`src/rtl/mem_ctrl_pkg.sv`:
```
// rtl/mem_ctrl_pkg.sv - shared state, length and requester encodings for mem_ctrl
package mem_ctrl_pkg;

    typedef enum logic [1:0] {
        MC_IDLE  = 2'd0,
        MC_ISSUE = 2'd1,
        MC_DRAIN = 2'd2,
        MC_DONE  = 2'd3
    } mc_state_t;

    typedef enum logic {
        SEL_IF  = 1'b0,
        SEL_MEM = 1'b1
    } mc_sel_t;

    localparam logic [1:0] LEN_B = 2'b00;
    localparam logic [1:0] LEN_H = 2'b01;
    localparam logic [1:0] LEN_W = 2'b10;

    // The reserved code 2'b11 behaves as a word transfer.
    function automatic logic [2:0] len_to_bytes(input logic [1:0] len);
        case (len)
            LEN_B:   return 3'd1;
            LEN_H:   return 3'd2;
            LEN_W:   return 3'd4;
            default: return 3'd4;
        endcase
    endfunction

endpackage

```
`src/rtl/mem_ctrl.sv`:
```
// rtl/mem_ctrl.sv - byte-bus memory controller arbitrating instruction fetch and load/store
//
// Ports:
//   clk_in, rst_in (sync, active-high), rdy_in (0 = freeze everything)
//   if_req_i/if_addr_i/flush_i      -> if_done_o/if_data_o        4-byte fetch port
//   mem_req_i/we/len/addr/wdata     -> mem_done_o/mem_rdata_o     load/store port
//   mem_din / mem_dout / mem_a / mem_wr                           external byte bus
//   busy_o                                                        high outside IDLE
module mem_ctrl
    import mem_ctrl_pkg::*;
#(
    parameter int ADDR_WIDTH = 32,
    parameter int MAX_BYTES  = 4
) (
    input  logic                    clk_in,
    input  logic                    rst_in,
    input  logic                    rdy_in,
    input  logic                    if_req_i,
    input  logic [ADDR_WIDTH-1:0]   if_addr_i,
    input  logic                    flush_i,
    output logic                    if_done_o,
    output logic [8*MAX_BYTES-1:0]  if_data_o,
    input  logic                    mem_req_i,
    input  logic                    mem_we_i,
    input  logic [1:0]              mem_len_i,
    input  logic [ADDR_WIDTH-1:0]   mem_addr_i,
    input  logic [8*MAX_BYTES-1:0]  mem_wdata_i,
    output logic                    mem_done_o,
    output logic [8*MAX_BYTES-1:0]  mem_rdata_o,
    input  logic [7:0]              mem_din,
    output logic [7:0]              mem_dout,
    output logic [ADDR_WIDTH-1:0]   mem_a,
    output logic                    mem_wr,
    output logic                    busy_o
);

    localparam int DW = 8 * MAX_BYTES;
    localparam int KW = 3;                  // holds 0..MAX_BYTES
    localparam int IW = $clog2(MAX_BYTES);  // byte lane index

    mc_state_t              r_state;
    mc_state_t              w_state_next;
    mc_sel_t                r_sel;
    logic                   r_we;
    logic [KW-1:0]          r_n;
    logic [KW-1:0]          r_k;
    logic [ADDR_WIDTH-1:0]  r_addr;
    logic [ADDR_WIDTH-1:0]  r_last_a;
    logic [DW-1:0]          r_wdata;
    logic [DW-1:0]          r_buf;
    logic [DW-1:0]          r_if_data;
    logic [DW-1:0]          r_mem_data;

    logic                   w_accept_mem;
    logic                   w_accept_if;
    logic                   w_flush_if;
    logic                   w_capture;
    logic                   w_if_done;
    logic                   w_mem_done;
    logic [IW-1:0]          w_k_idx;
    logic [IW-1:0]          w_cap_idx;
    logic [ADDR_WIDTH-1:0]  w_mem_a;

    assign w_k_idx    = r_k[IW-1:0];
    // mem_din in the cycle after issuing byte k carries byte k, so the byte
    // arriving now belongs to the previous counter value.
    assign w_cap_idx  = IW'(r_k - KW'(1));
    assign w_flush_if = flush_i && (r_sel == SEL_IF) && (r_state != MC_IDLE);
    assign w_capture  = rdy_in && !r_we &&
                        (((r_state == MC_ISSUE) && (r_k != '0)) || (r_state == MC_DRAIN));
    assign w_if_done  = rdy_in && (r_state == MC_DONE) && (r_sel == SEL_IF) && !flush_i;
    assign w_mem_done = rdy_in && (r_state == MC_DONE) && (r_sel == SEL_MEM);

    always_comb begin
        w_state_next = r_state;
        w_accept_mem = 1'b0;
        w_accept_if  = 1'b0;
        if (rdy_in) begin
            case (r_state)
                MC_IDLE: begin
                    if (mem_req_i) begin
                        w_accept_mem = 1'b1;
                        w_state_next = MC_ISSUE;
                    end else if (if_req_i && !flush_i) begin
                        w_accept_if  = 1'b1;
                        w_state_next = MC_ISSUE;
                    end
                end
                MC_ISSUE: begin
                    if (r_k == r_n - KW'(1)) begin
                        w_state_next = r_we ? MC_DONE : MC_DRAIN;
                    end
                end
                MC_DRAIN: w_state_next = MC_DONE;
                MC_DONE:  w_state_next = MC_IDLE;
                default:  w_state_next = MC_IDLE;
            endcase
            if (w_flush_if) begin
                w_state_next = MC_IDLE;
            end
        end
    end

    always_comb begin
        w_mem_a   = '0;
        mem_wr    = 1'b0;
        mem_dout  = '0;
        // While paused, keep presenting the last issued address so the RAM
        // keeps returning the byte that will be captured on resume.
        if (!rdy_in) begin
            w_mem_a = r_last_a;
        end else if (r_state == MC_ISSUE) begin
            w_mem_a = r_addr + ADDR_WIDTH'(r_k);
            mem_wr  = r_we;
        end
        if ((r_state == MC_ISSUE) && r_we) begin
            mem_dout = r_wdata[8*w_k_idx +: 8];
        end
        mem_a       = w_mem_a;
        if_done_o   = w_if_done;
        mem_done_o  = w_mem_done;
        if_data_o   = w_if_done ? r_buf : r_if_data;
        mem_rdata_o = (w_mem_done && !r_we) ? r_buf : r_mem_data;
        busy_o      = (r_state != MC_IDLE);
    end

    always_ff @(posedge clk_in) begin
        if (rst_in) begin
            r_state    <= MC_IDLE;
            r_sel      <= SEL_IF;
            r_we       <= 1'b0;
            r_n        <= '0;
            r_k        <= '0;
            r_addr     <= '0;
            r_last_a   <= '0;
            r_wdata    <= '0;
            r_buf      <= '0;
            r_if_data  <= '0;
            r_mem_data <= '0;
        end else begin
            r_state <= w_state_next;
            if (rdy_in) begin
                r_last_a <= w_mem_a;
            end
            if (w_accept_mem || w_accept_if) begin
                r_sel   <= w_accept_mem ? SEL_MEM : SEL_IF;
                r_we    <= w_accept_mem && mem_we_i;
                r_n     <= w_accept_mem ? len_to_bytes(mem_len_i) : KW'(MAX_BYTES);
                r_addr  <= w_accept_mem ? mem_addr_i : if_addr_i;
                r_wdata <= mem_wdata_i;
                r_k     <= '0;
                r_buf   <= '0;
            end else if (rdy_in && (r_state == MC_ISSUE)) begin
                r_k <= r_k + KW'(1);
            end
            if (w_capture) begin
                r_buf[8*w_cap_idx +: 8] <= mem_din;
            end
            if (w_if_done) begin
                r_if_data <= r_buf;
            end
            if (w_mem_done && !r_we) begin
                r_mem_data <= r_buf;
            end
        end
    end

endmodule

```
`config.mk`:
```
export PLATFORM = ihp-sg13g2
export DESIGN_NAME = mem_ctrl
export DESIGN_NICKNAME = d
export VERILOG_FILES = /design/src/rtl/mem_ctrl_pkg.sv /design/src/rtl/mem_ctrl.sv
export SDC_FILE = /design/constraint.sdc
export NUM_CORES = 1
export LEC_CHECK = 0
export BUFFER_PORTS_ARGS = -buffer_cell sg13g2_buf_4
export CORE_ASPECT_RATIO = 0.8
export CORE_MARGIN = 20
export CORE_UTILIZATION = 60
export DETAILED_ROUTE_END_ITERATION = 8
export PLACE_DENSITY = 0.88
export SYNTH_ARGS = -nofsm -noshare
export SYNTH_HDL_FRONTEND = slang
export SYNTH_SLANG_ARGS = --single-unit
```
`constraint.sdc`:
```
create_clock -name clk_in -period 2.8 [get_ports clk_in]
set_input_delay 0 -clock clk_in [delete_from_list [all_inputs] [get_ports clk_in]]
set_output_delay 0 -clock clk_in [all_outputs]
set_load 0.02 [all_outputs]
```
==> qor.yml, run 1 <==
outcome:
  outcome: "finished, final reports clean"
global_route:
  grt_pass1_wl_um: 72900
  grt_max_degree: 9
  track_usage: 0.132
  antenna_found_initial: 0
  grt.overflow.total: 0
  grt_pass1_vias: 9758
die:
  die_y_um: 198
  ios: 221
  die_area_um2: 47200
  taps: 0
  initial_utilization: 0.615
  die_w_um: 238
  fp-row-count: 41
  core_area_um2: 30600
critical_path:
  worstPathArrival_ns: 2.35
  cp_max_fo: 8
  worstSetupStartpoint: "r_state[0]"
  required_ns: 2.96
  reg2reg_from: "r_state[0]"
  cp-start-kind: "flip-flop"
  cp_slowest_cell: "nand3_1"
  slowest_delay_ns: 0.45
  worstPathCellList: "nor2_1 > nand3_1 > buf_1 > buf_1 > mux2_1 > dlygate4sd3_1 > nor2_1 > nor3_1"
  end_kind: "flip-flop"
  path_class: "reg -> reg"
timing:
  finalSetupViolations: 0
  drv_slew: 0
  slew-limit-headroom: 0.776
  fmaxAchievable_mhz: 457
  setup_tns_ns: 0
  drv_fanout: 0
  fin_worst_skew_ns: 0.0122
  final_hold_viol_count: 0
  rsz0062_at_grt: "false"
  min_period_ns: 2.19
  worst_pin_slew_ns: 0.563
  min_period_over_period: 0.782
cts:
  insertion_delay_ns: 0.30
  path_clk_slew_ns: 0.03
  cts.path.max_buffers: 3
  root_buffer: "buf_8"
  htree_levels: 2
  cts.sinks: 202
  cts_buffers: 31
  post_cts_resized: 0
  tritoncts: "built"
  cts_setup_buffers: 0
power:
  p_per_area_nw_per_um2: 274
  p_leak_uw: 0.524
  max-vdd-ir-drop_v: 0.00492
routing:
  vias_per_cell: 5.92
  wl_um: 48000
  drc_errors: 0
  dr.pass1.iters: 5
  wl_per_cell_um: 29.9
  drtAntennaViolNets: 0
  vias: 9507
  drt_iter0_drc: 752
min_path:
  hold_class: "in -> reg"
  hold_path_startpoint: "rst_in"
logic_synthesis:
  ys_seq_area_frac: 0.526
  syn_area_um2: 18800
  yosysTopAreaCellShare: 0.526
  synth.avg_cell_area_um2: 17.7
  ys_warn_count: 1
  synth_seq_cells: 202
  yosys_most_used_dff: "dfrbpq_1"
  ys_top_cells_by_area: "dfrbpq_1 (53%), mux2_1 (9.4%), nand2_1 (5.5%)"
  ys_types: 31
  netlist_instances: 1064
  synth_largest_area_cell: "dfrbpq_1"
cells_and_area:
  multi_input_area_um2: 7980
  layout.nets: 1717
  fillers: 962
  ff_latch_area_um2: 9900
  drive_above_1_share: 0.170
  diodes: 0
  fin_util: 0.853
  area_growth_pct: 38.7
place:
  io_buffers: 220
  gp_congestion: 0.577
  dpl.hpwl_um: 33300
run:
  drv_cap: 0
[layout make-up]
type	count	share of cell area
Clock buffer	34	0.0550
Sequential cell	202	0.379
Tie cell	202	0.0562
Multi-Input combinational cell	756	0.306
Timing Repair Buffer	398	0.201
Inverter	13	0.00271
[final timing paths]
kind                                     end  slack (ns)  depth (start not counted)
worst max register to register    r_addr[27]        0.61                          8
worst max-delay path              r_addr[27]        0.61                          8
worst min register to register   r_wdata[20]        0.31                          2
worst min-delay path            r_last_a[19]        0.01                          3
[per-layer routing]
metal   global-route usage  routed length, um
Metal4             0.00816               2510
Metal3               0.190              19500
Metal2               0.352              26000
Metal5                   0                  0
[what timing repair did]
action	in CTS	in global routing
setup endpoints to repair	0	0
endpoints found under the hold margin	87	0
hold buffers	82	0
[worst max-delay path: cells and delay by family, from the launching register on]
kind | cells | cell delay, ns
DFF | 1 | 0.23
muxes | 1 | 0.18
buffers and inverters | 3 | 0.84
and+or+nand+nor | 4 | 0.80
[power breakdown]
part	total [uW]	internal [uW]	switching, uW
clock network	2480	1630	856
registers	4080	4020	55.0
logic	598	294	304
total	7160	5940	1210
[logic make-up after synthesis]
kind of cell / count (synthesis) / synth area share
simple gates: 480 / 0.221
flops: 202 / 0.526
compound gates: 135 / 0.0658
mux: 105 / 0.110
buf+inv: 105 / 0.0487
xor+xnor: 36 / 0.0278
other cells: 1 / 0.000386
[cells in the mapped netlist (6+ instances only)]
cell type  number
a21oi_1        70
and4_1          6
buf_1          61
buf_2          17
buf_4           9
dfrbpq_1      202
inv_1          13
mux2_1         97
mux4_1          8
nand2_1       142
nand3_1        49
nand4_1        12
nor2_1         84
nor2b_1        86
nor3_1         41
nor3_2         14
o21ai_1        60
or2_1          25
xnor2_1        24
xor2_1         12
[per-stage QoR]
step	cells	cell area (um2)	hold WS, ns	total power [uW]	setup slack (ns)
floorplan	1265	20300	0.106	4390	1.44
finish	1605	26100	0.0117	7160	0.610
global placement	1489	23300	0.171	4560	1.14
detailed placement	1489	23300	0.173	4580	1.03
CTS	1605	26100	0.000101	7100	0.677
global route	1605	26100	0.00190	7310	0.448
[cell usage in the layout, fill, tap and decap left out, types with 3 or more instances in the layout]
cell           count
buf_1             94
nor3_1            41
nand2b_1           3
and4_1             6
mux2_1            97
nand3b_1           4
nand2_1          142
xnor2_1           24
nor3_2            14
and3_1             4
a22oi_1            4
mux4_1             8
buf_8              5
nor2_1            84
tiehi            202
buf_4            220
buf_16            29
nand4_1           12
or2_1             25
inv_1             13
a21oi_1           70
nor2b_1           86
nand3_1           49
dfrbpq_1         202
dlygate4sd3_1     82
xor2_1            12
and2_1             5
o21ai_1           60
[registers in the layout, indices dropped and copies added, names as in the netlist]
| register | count |
|---|---|
| r_state | 2 |
| r_k | 3 |
| r_if_data | 32 |
| r_mem_data | 32 |
| r_wdata | 32 |
| r_addr | 32 |
| r_sel | 1 |
| r_buf | 32 |
| r_last_a | 32 |
| r_we | 1 |
| r_n | 3 |
Power figures use the tool's default switching activity.
==> inputs of run 2 (changes only) <==
--- a/config.mk
+++ b/config.mk
@@ -8,9 +8,9 @@
 export BUFFER_PORTS_ARGS = -buffer_cell sg13g2_buf_4
 export CORE_ASPECT_RATIO = 0.8
 export CORE_MARGIN = 20
-export CORE_UTILIZATION = 60
+export CORE_UTILIZATION = 51
 export DETAILED_ROUTE_END_ITERATION = 8
-export PLACE_DENSITY = 0.88
+export PLACE_DENSITY = 0.79
 export SYNTH_ARGS = -nofsm -noshare
 export SYNTH_HDL_FRONTEND = slang
 export SYNTH_SLANG_ARGS = --single-unit
==> constraint.sdc (replaced) <==
create_clock -name clk_in -period 1.8 [get_ports clk_in]
set_input_delay 0 -clock clk_in [delete_from_list [all_inputs] [get_ports clk_in]]
set_output_delay 0 -clock clk_in [all_outputs]
set_load 0.02 [all_outputs]
==> run 2 against run 1 <==
  * Sequential power is 55% higher
  * Via count decreased by 7.6%
  * Global-route usage down 2.9 points
  * Critical path type is now reg -> out
==> qor.yml, run 2 (synthesis results as in run 1) <==
outcome:
  outcome: "finished, final reports clean"
place:
  dpl.hpwl_um: 33300
  dpl.cell_count: 1502
  gp_congestion: 0.569
  dpl-instance-area_um2: 23500
  dp_slack_ns: 0.281
  io_buffers: 220
power:
  power.switching_uw: 1830
  p_leak_uw: 0.796
  p_per_area_nw_per_um2: 423
  clkPwrFrac: 0.347
  combPwrFrac: 0.081
  internal_power_uw: 9240
  seqPwrFrac: 0.572
  switching_share: 0.165
  max-vdd-ir-drop_v: 0.0223
global_route:
  antenna_found_initial: 0
  grt.overflow.total: 0
  track_usage: 0.103
  grt_pass1_vias: 9361
  grt_max_degree: 9
  grt_pass1_wl_um: 65700
cts:
  htree_levels: 2
  insertion_delay_ns: 0.30
  tritoncts: "built"
  cts.sinks: 202
  root_buffer: "buf_8"
  path_clk_slew_ns: 0.03
  cts_buffers: 31
  cts.path.max_buffers: 3
critical_path:
  worstPathCellList: "and4_1 > and4_2 > nand4_1 > nor3_2 > buf_2 > nand4_1 > nand3b_1 > buf_4"
  crit_top_cell: "nand4_1"
  worstPathArrival_ns: 1.71
  required_ns: 1.80
  slowest_delay_ns: 0.24
  cp_top_family: "simple AND/OR/NAND/NOR gates"
  cp-start-kind: "flip-flop"
  worstSetupStartpoint: "r_addr[20]"
  cp_slowest_cell: "and4_2"
  r2r-end: "r_addr[7]"
  critPathBufInv: 2
  cp_max_fo: 6
  cp.depth: 8
  end_kind: "output pin"
  reg2reg_depth: 8
  r2r_setup_slack_ns: 0.09
  path_class: "reg -> out"
  reg2reg_from: "r_state[0]"
  critPathCapture: "mem_a[30]"
timing:
  fin_worst_skew_ns: 0.00778
  final_hold_viol_count: 0
  whs_ns: 0.0137
  slew-limit-headroom: 0.840
  min_period_over_period: 0.951
  drv_fanout: 0
  drv_slew: 0
  finalSetupViolations: 0
  setup_ws_ns: 0.0875
  min_period_ns: 1.71
  worst_pin_slew_ns: 0.402
  fmaxAchievable_mhz: 584
routing:
  vias: 8785
  dr.pass1.iters: 4
  drt_iter0_drc: 477
  wl_um: 43500
  wl_per_cell_um: 26.9
  drc_errors: 0
  drtAntennaViolNets: 0
  vias_per_cell: 5.43
cells_and_area:
  area_growth_pct: 39.2
  layout.nets: 1729
  multi_input_area_um2: 7990
  mostFrequentLayoutCells: "buf_4 (230), tiehi (202), dfrbpq_1 (193)"
  fin_util: 0.735
  diodes: 0
  layout.cells.most_common: "buf_4"
  drive_above_1_share: 0.191
  fin_cells: 1617
  fillers: 1526
  ff_latch_area_um2: 9910
  final_area_um2: 26200
die:
  core_area_um2: 35600
  die_area_um2: 53900
  die_w_um: 255
  fp-row-count: 44
  ios: 221
  initial_utilization: 0.528
  taps: 0
  die_y_um: 212
min_path:
  hold_class: "in -> reg"
run:
  drv_cap: 0
==> run 2: how the worst min path moves through the flow <==
stage	start	cells past startpoint	endpoint	slack, ns
final	mem_addr_i[15]	4	r_addr[15]	0.01
after detailed placement	mem_wdata_i[17]	3	r_wdata[17]	0.17
after global routing	mem_addr_i[2]	4	r_addr[2]	0.004
after floorplan	mem_din[0]	2	r_buf[0]	0.11
after CTS	mem_addr_i[2]	4	r_addr[2]	0.0007
after global placement	mem_wdata_i[2]	3	r_wdata[2]	0.17
==> run 2: worst min-delay path, cell delays in order <==
cell	delay, ns
buf_4	0.06
mux2_1	0.11
nor2_1	0.07
nor3_1	0.04
==> run 2: repair_timing <==
action / 4_1_cts / 5_1_grt
pin swaps: 1 / 10
endpoints found under the hold margin: 81 / 0
hold buffers: 68 / 0
gates resized for setup: 2 / 25
setup buffers: 2 / 11
endpoints found under the setup margin: 7 / 34
==> run 2: layout make-up <==
| class | count | share of cell area |
|---|---|---|
| timing repair buffer | 410 | 0.202 |
| multi-input combinational | 756 | 0.305 |
| clock buffer | 34 | 0.0548 |
| inverter | 13 | 0.00270 |
| sequential | 202 | 0.379 |
| tie | 202 | 0.0560 |
==> run 2: power groups by stage <==
stage	registers (uW)	logic, uW	clock network (uW)
6_report	6340	896	3840
5_1_grt	6340	973	4020
2_1_floorplan	6350	478	0
3_5_place_dp	6380	766	0
3_3_place_gp	6380	752	0
4_1_cts	6330	874	3870
==> run 2: per-stage QoR <==
step                power (uW)  setup TNS, ns
detailed placement        7150              0
global route             11300        -0.0479
CTS                      11100              0
global placement          7130              0
floorplan                 6830              0
finish                   11100              0
==> run 2: per-layer routing <==
layer	GRT usage	wire length [um]	part of all wire
Metal2	0.257	24100	0.55
Metal3	0.164	18700	0.43
Metal4	0.00146	709	0.016
Metal5	0	0	0
==> inputs of run 3 (changes only) <==
--- a/config.mk
+++ b/config.mk
@@ -10,6 +10,7 @@
 export CORE_MARGIN = 20
 export CORE_UTILIZATION = 51
 export DETAILED_ROUTE_END_ITERATION = 8
+export GPL_TIMING_DRIVEN = 0
 export PLACE_DENSITY = 0.79
 export SYNTH_ARGS = -nofsm -noshare
 export SYNTH_HDL_FRONTEND = slang
==> run 3 against run 2 <==
  * The run now ends with setup timing unresolved
  * Wire length is 14% higher
  * Highest routed layer is now Metal5
  * Largest power group unchanged
  * Clock skew hardly changed
  * Critical path type unchanged
  * Fmax is 5.0% lower
==> qor.yml, run 3 (synthesis results as in run 1) <==
outcome:
  outcome: "finished, violations left"
  violations: "setup timing"
place:
  dpl.hpwl_um: 37500
  io_buffers: 218
  gp_congestion: 0.567
  dpl-instance-area_um2: 23900
run:
  drv_cap: 0
cells_and_area:
  mostFrequentLayoutCells: "buf_4 (228), tiehi (202), dfrbpq_1 (195)"
  area_growth_pct: 44.1
  fillers: 1450
  final_area_um2: 27100
  layout.cells.most_common: "buf_4"
  layout.nets: 1814
  drive_above_1_share: 0.201
  diodes: 0
timing:
  slew-limit-headroom: 0.859
  min_period_over_period: 1.00
  fin_worst_skew_ns: 0.00736
  finalSetupViolations: 1
  fmaxAchievable_mhz: 555
  worst_pin_slew_ns: 0.353
  drv_fanout: 0
  final_hold_viol_count: 0
  setup_ws_ns: -0.00214
  drv_slew: 0
  min_period_ns: 1.80
  setup_tns_ns: -0.00214
  rsz0062_at_grt: "true"
die:
  initial_utilization: 0.528
  fp-row-count: 44
  taps: 0
  die_area_um2: 53900
  die_w_um: 255
  die_y_um: 212
  core_area_um2: 35600
  ios: 221
critical_path:
  slowest_delay_ns: 0.19
  cp_max_fo: 8
  cp_slowest_cell: "dfrbpq_2"
  reg2reg_from: "r_state[1]"
  required_ns: 1.80
  worstPathArrival_ns: 1.80
  path_class: "reg -> out"
  r2r-end: "r_wdata[8]"
  r2r_setup_slack_ns: 0.14
  end_kind: "output pin"
  worstSetupStartpoint: "r_addr[13]"
  cp-start-kind: "flip-flop"
  worstPathCellList: "and4_1 > buf_8 > and4_1 > nand4_1 > buf_4 > buf_16 > nor3_2 > xnor2_1 > o21ai_1 > buf_4"
  reg2reg_depth: 11
min_path:
  hold_path_depth: 4
  hold_path_startpoint: "mem_addr_i[13]"
  hold_class: "in -> reg"
  hold_end: "r_addr[13]"
power:
  p_leak_uw: 0.759
  p_per_area_nw_per_um2: 413
  max-vdd-ir-drop_v: 0.0108
cts:
  cts.path.max_buffers: 3
  insertion_delay_ns: 0.30
  path_clk_slew_ns: 0.03
  htree_levels: 2
  root_buffer: "buf_8"
  tritoncts: "built"
  cts_buffers: 31
  cts.sinks: 202
routing:
  wl_um: 49600
  wl_per_cell_um: 29.1
  vias_per_cell: 5.55
  highest_layer: "Metal5"
  wl_metal4_um: 1570
  wl_metal2_um: 26500
  dr.pass1.iters: 4
  drtAntennaViolNets: 0
  drc_errors: 0
  dr_wl_metal3_um: 21400
  vias: 9444
  drt_iter0_drc: 444
global_route:
  grt.overflow.total: 0
  track_usage: 0.117
  antenna_found_initial: 0
  grt_pass1_wl_um: 73200
  grt_pass1_vias: 9732
  grt_max_degree: 9
[run 3: worst max path at each step]
stage / to
after floorplan: r_last_a[23]
after global placement: mem_a[23]
after detailed placement: mem_a[28]
after CTS: mem_a[31]
after global routing: mem_a[24]
final: mem_a[31]
[run 3: power by group]
part | internal (uW) | switching [uW] | total, uW
Sequential | 6260 | 67.1 | 6320
Combinational | 487 | 514 | 1000
Clock | 2530 | 1330 | 3860
[run 3: per-stage QoR]
stage	hold WS [ns]	util	cells	setup WS, ns	power, uW
3_3_place_gp	0.171	0.658	1483	0.217	7140
3_5_place_dp	0.174	0.672	1550	-0.314	7210
2_1_floorplan	0.106	-	1265	0.439	6830
4_1_cts	0.000385	0.754	1679	-0.0609	11100
6_report	0.00888	0.761	1702	-0.00214	11200
5_1_grt	0.0118	0.761	1702	-0.124	11400
[run 3: per-layer routing]
layer | global-route usage | vias up
Metal1 | - | 4824
Metal2 | 0.292 | 4376
Metal5 | 0 | -
Metal4 | 0.00469 | 2
Metal3 | 0.185 | 242
[run 3: repair_timing]
| action | in CTS | in global routing |
|---|---|---|
| setup endpoints to repair | 43 | 104 |
| hold buffers | 73 | 0 |
| pin swaps | 16 | 41 |
| resized for setup | 29 | 27 |
| setup buffers | 24 | 29 |
| endpoints found under the hold margin | 83 | 0 |
[run 3: cell type report]
| type | count | area [um2] | share of cell area |
|---|---|---|---|
| flip-flops and latches | 202 | 9910 | 0.366 |
| multi-input cells | 756 | 8020 | 0.296 |
| repair buffers | 405 | 5360 | 0.198 |
| tie cells | 202 | 1470 | 0.0541 |
| clock buffers | 34 | 1430 | 0.0529 |
| plain buffers | 90 | 847 | 0.0313 |
| inverters | 13 | 70.8 | 0.00261 |
[run 3: critical path: cells and delay by family (launching register included)]
kind,cells,cell delay [ns]
XOR/XNOR,1,0.11
flip-flops,1,0.19
AND/OR/NAND/NOR,4,0.64
buffers and inverters,4,0.45
AO/OA/AOI/OAI,1,0.12
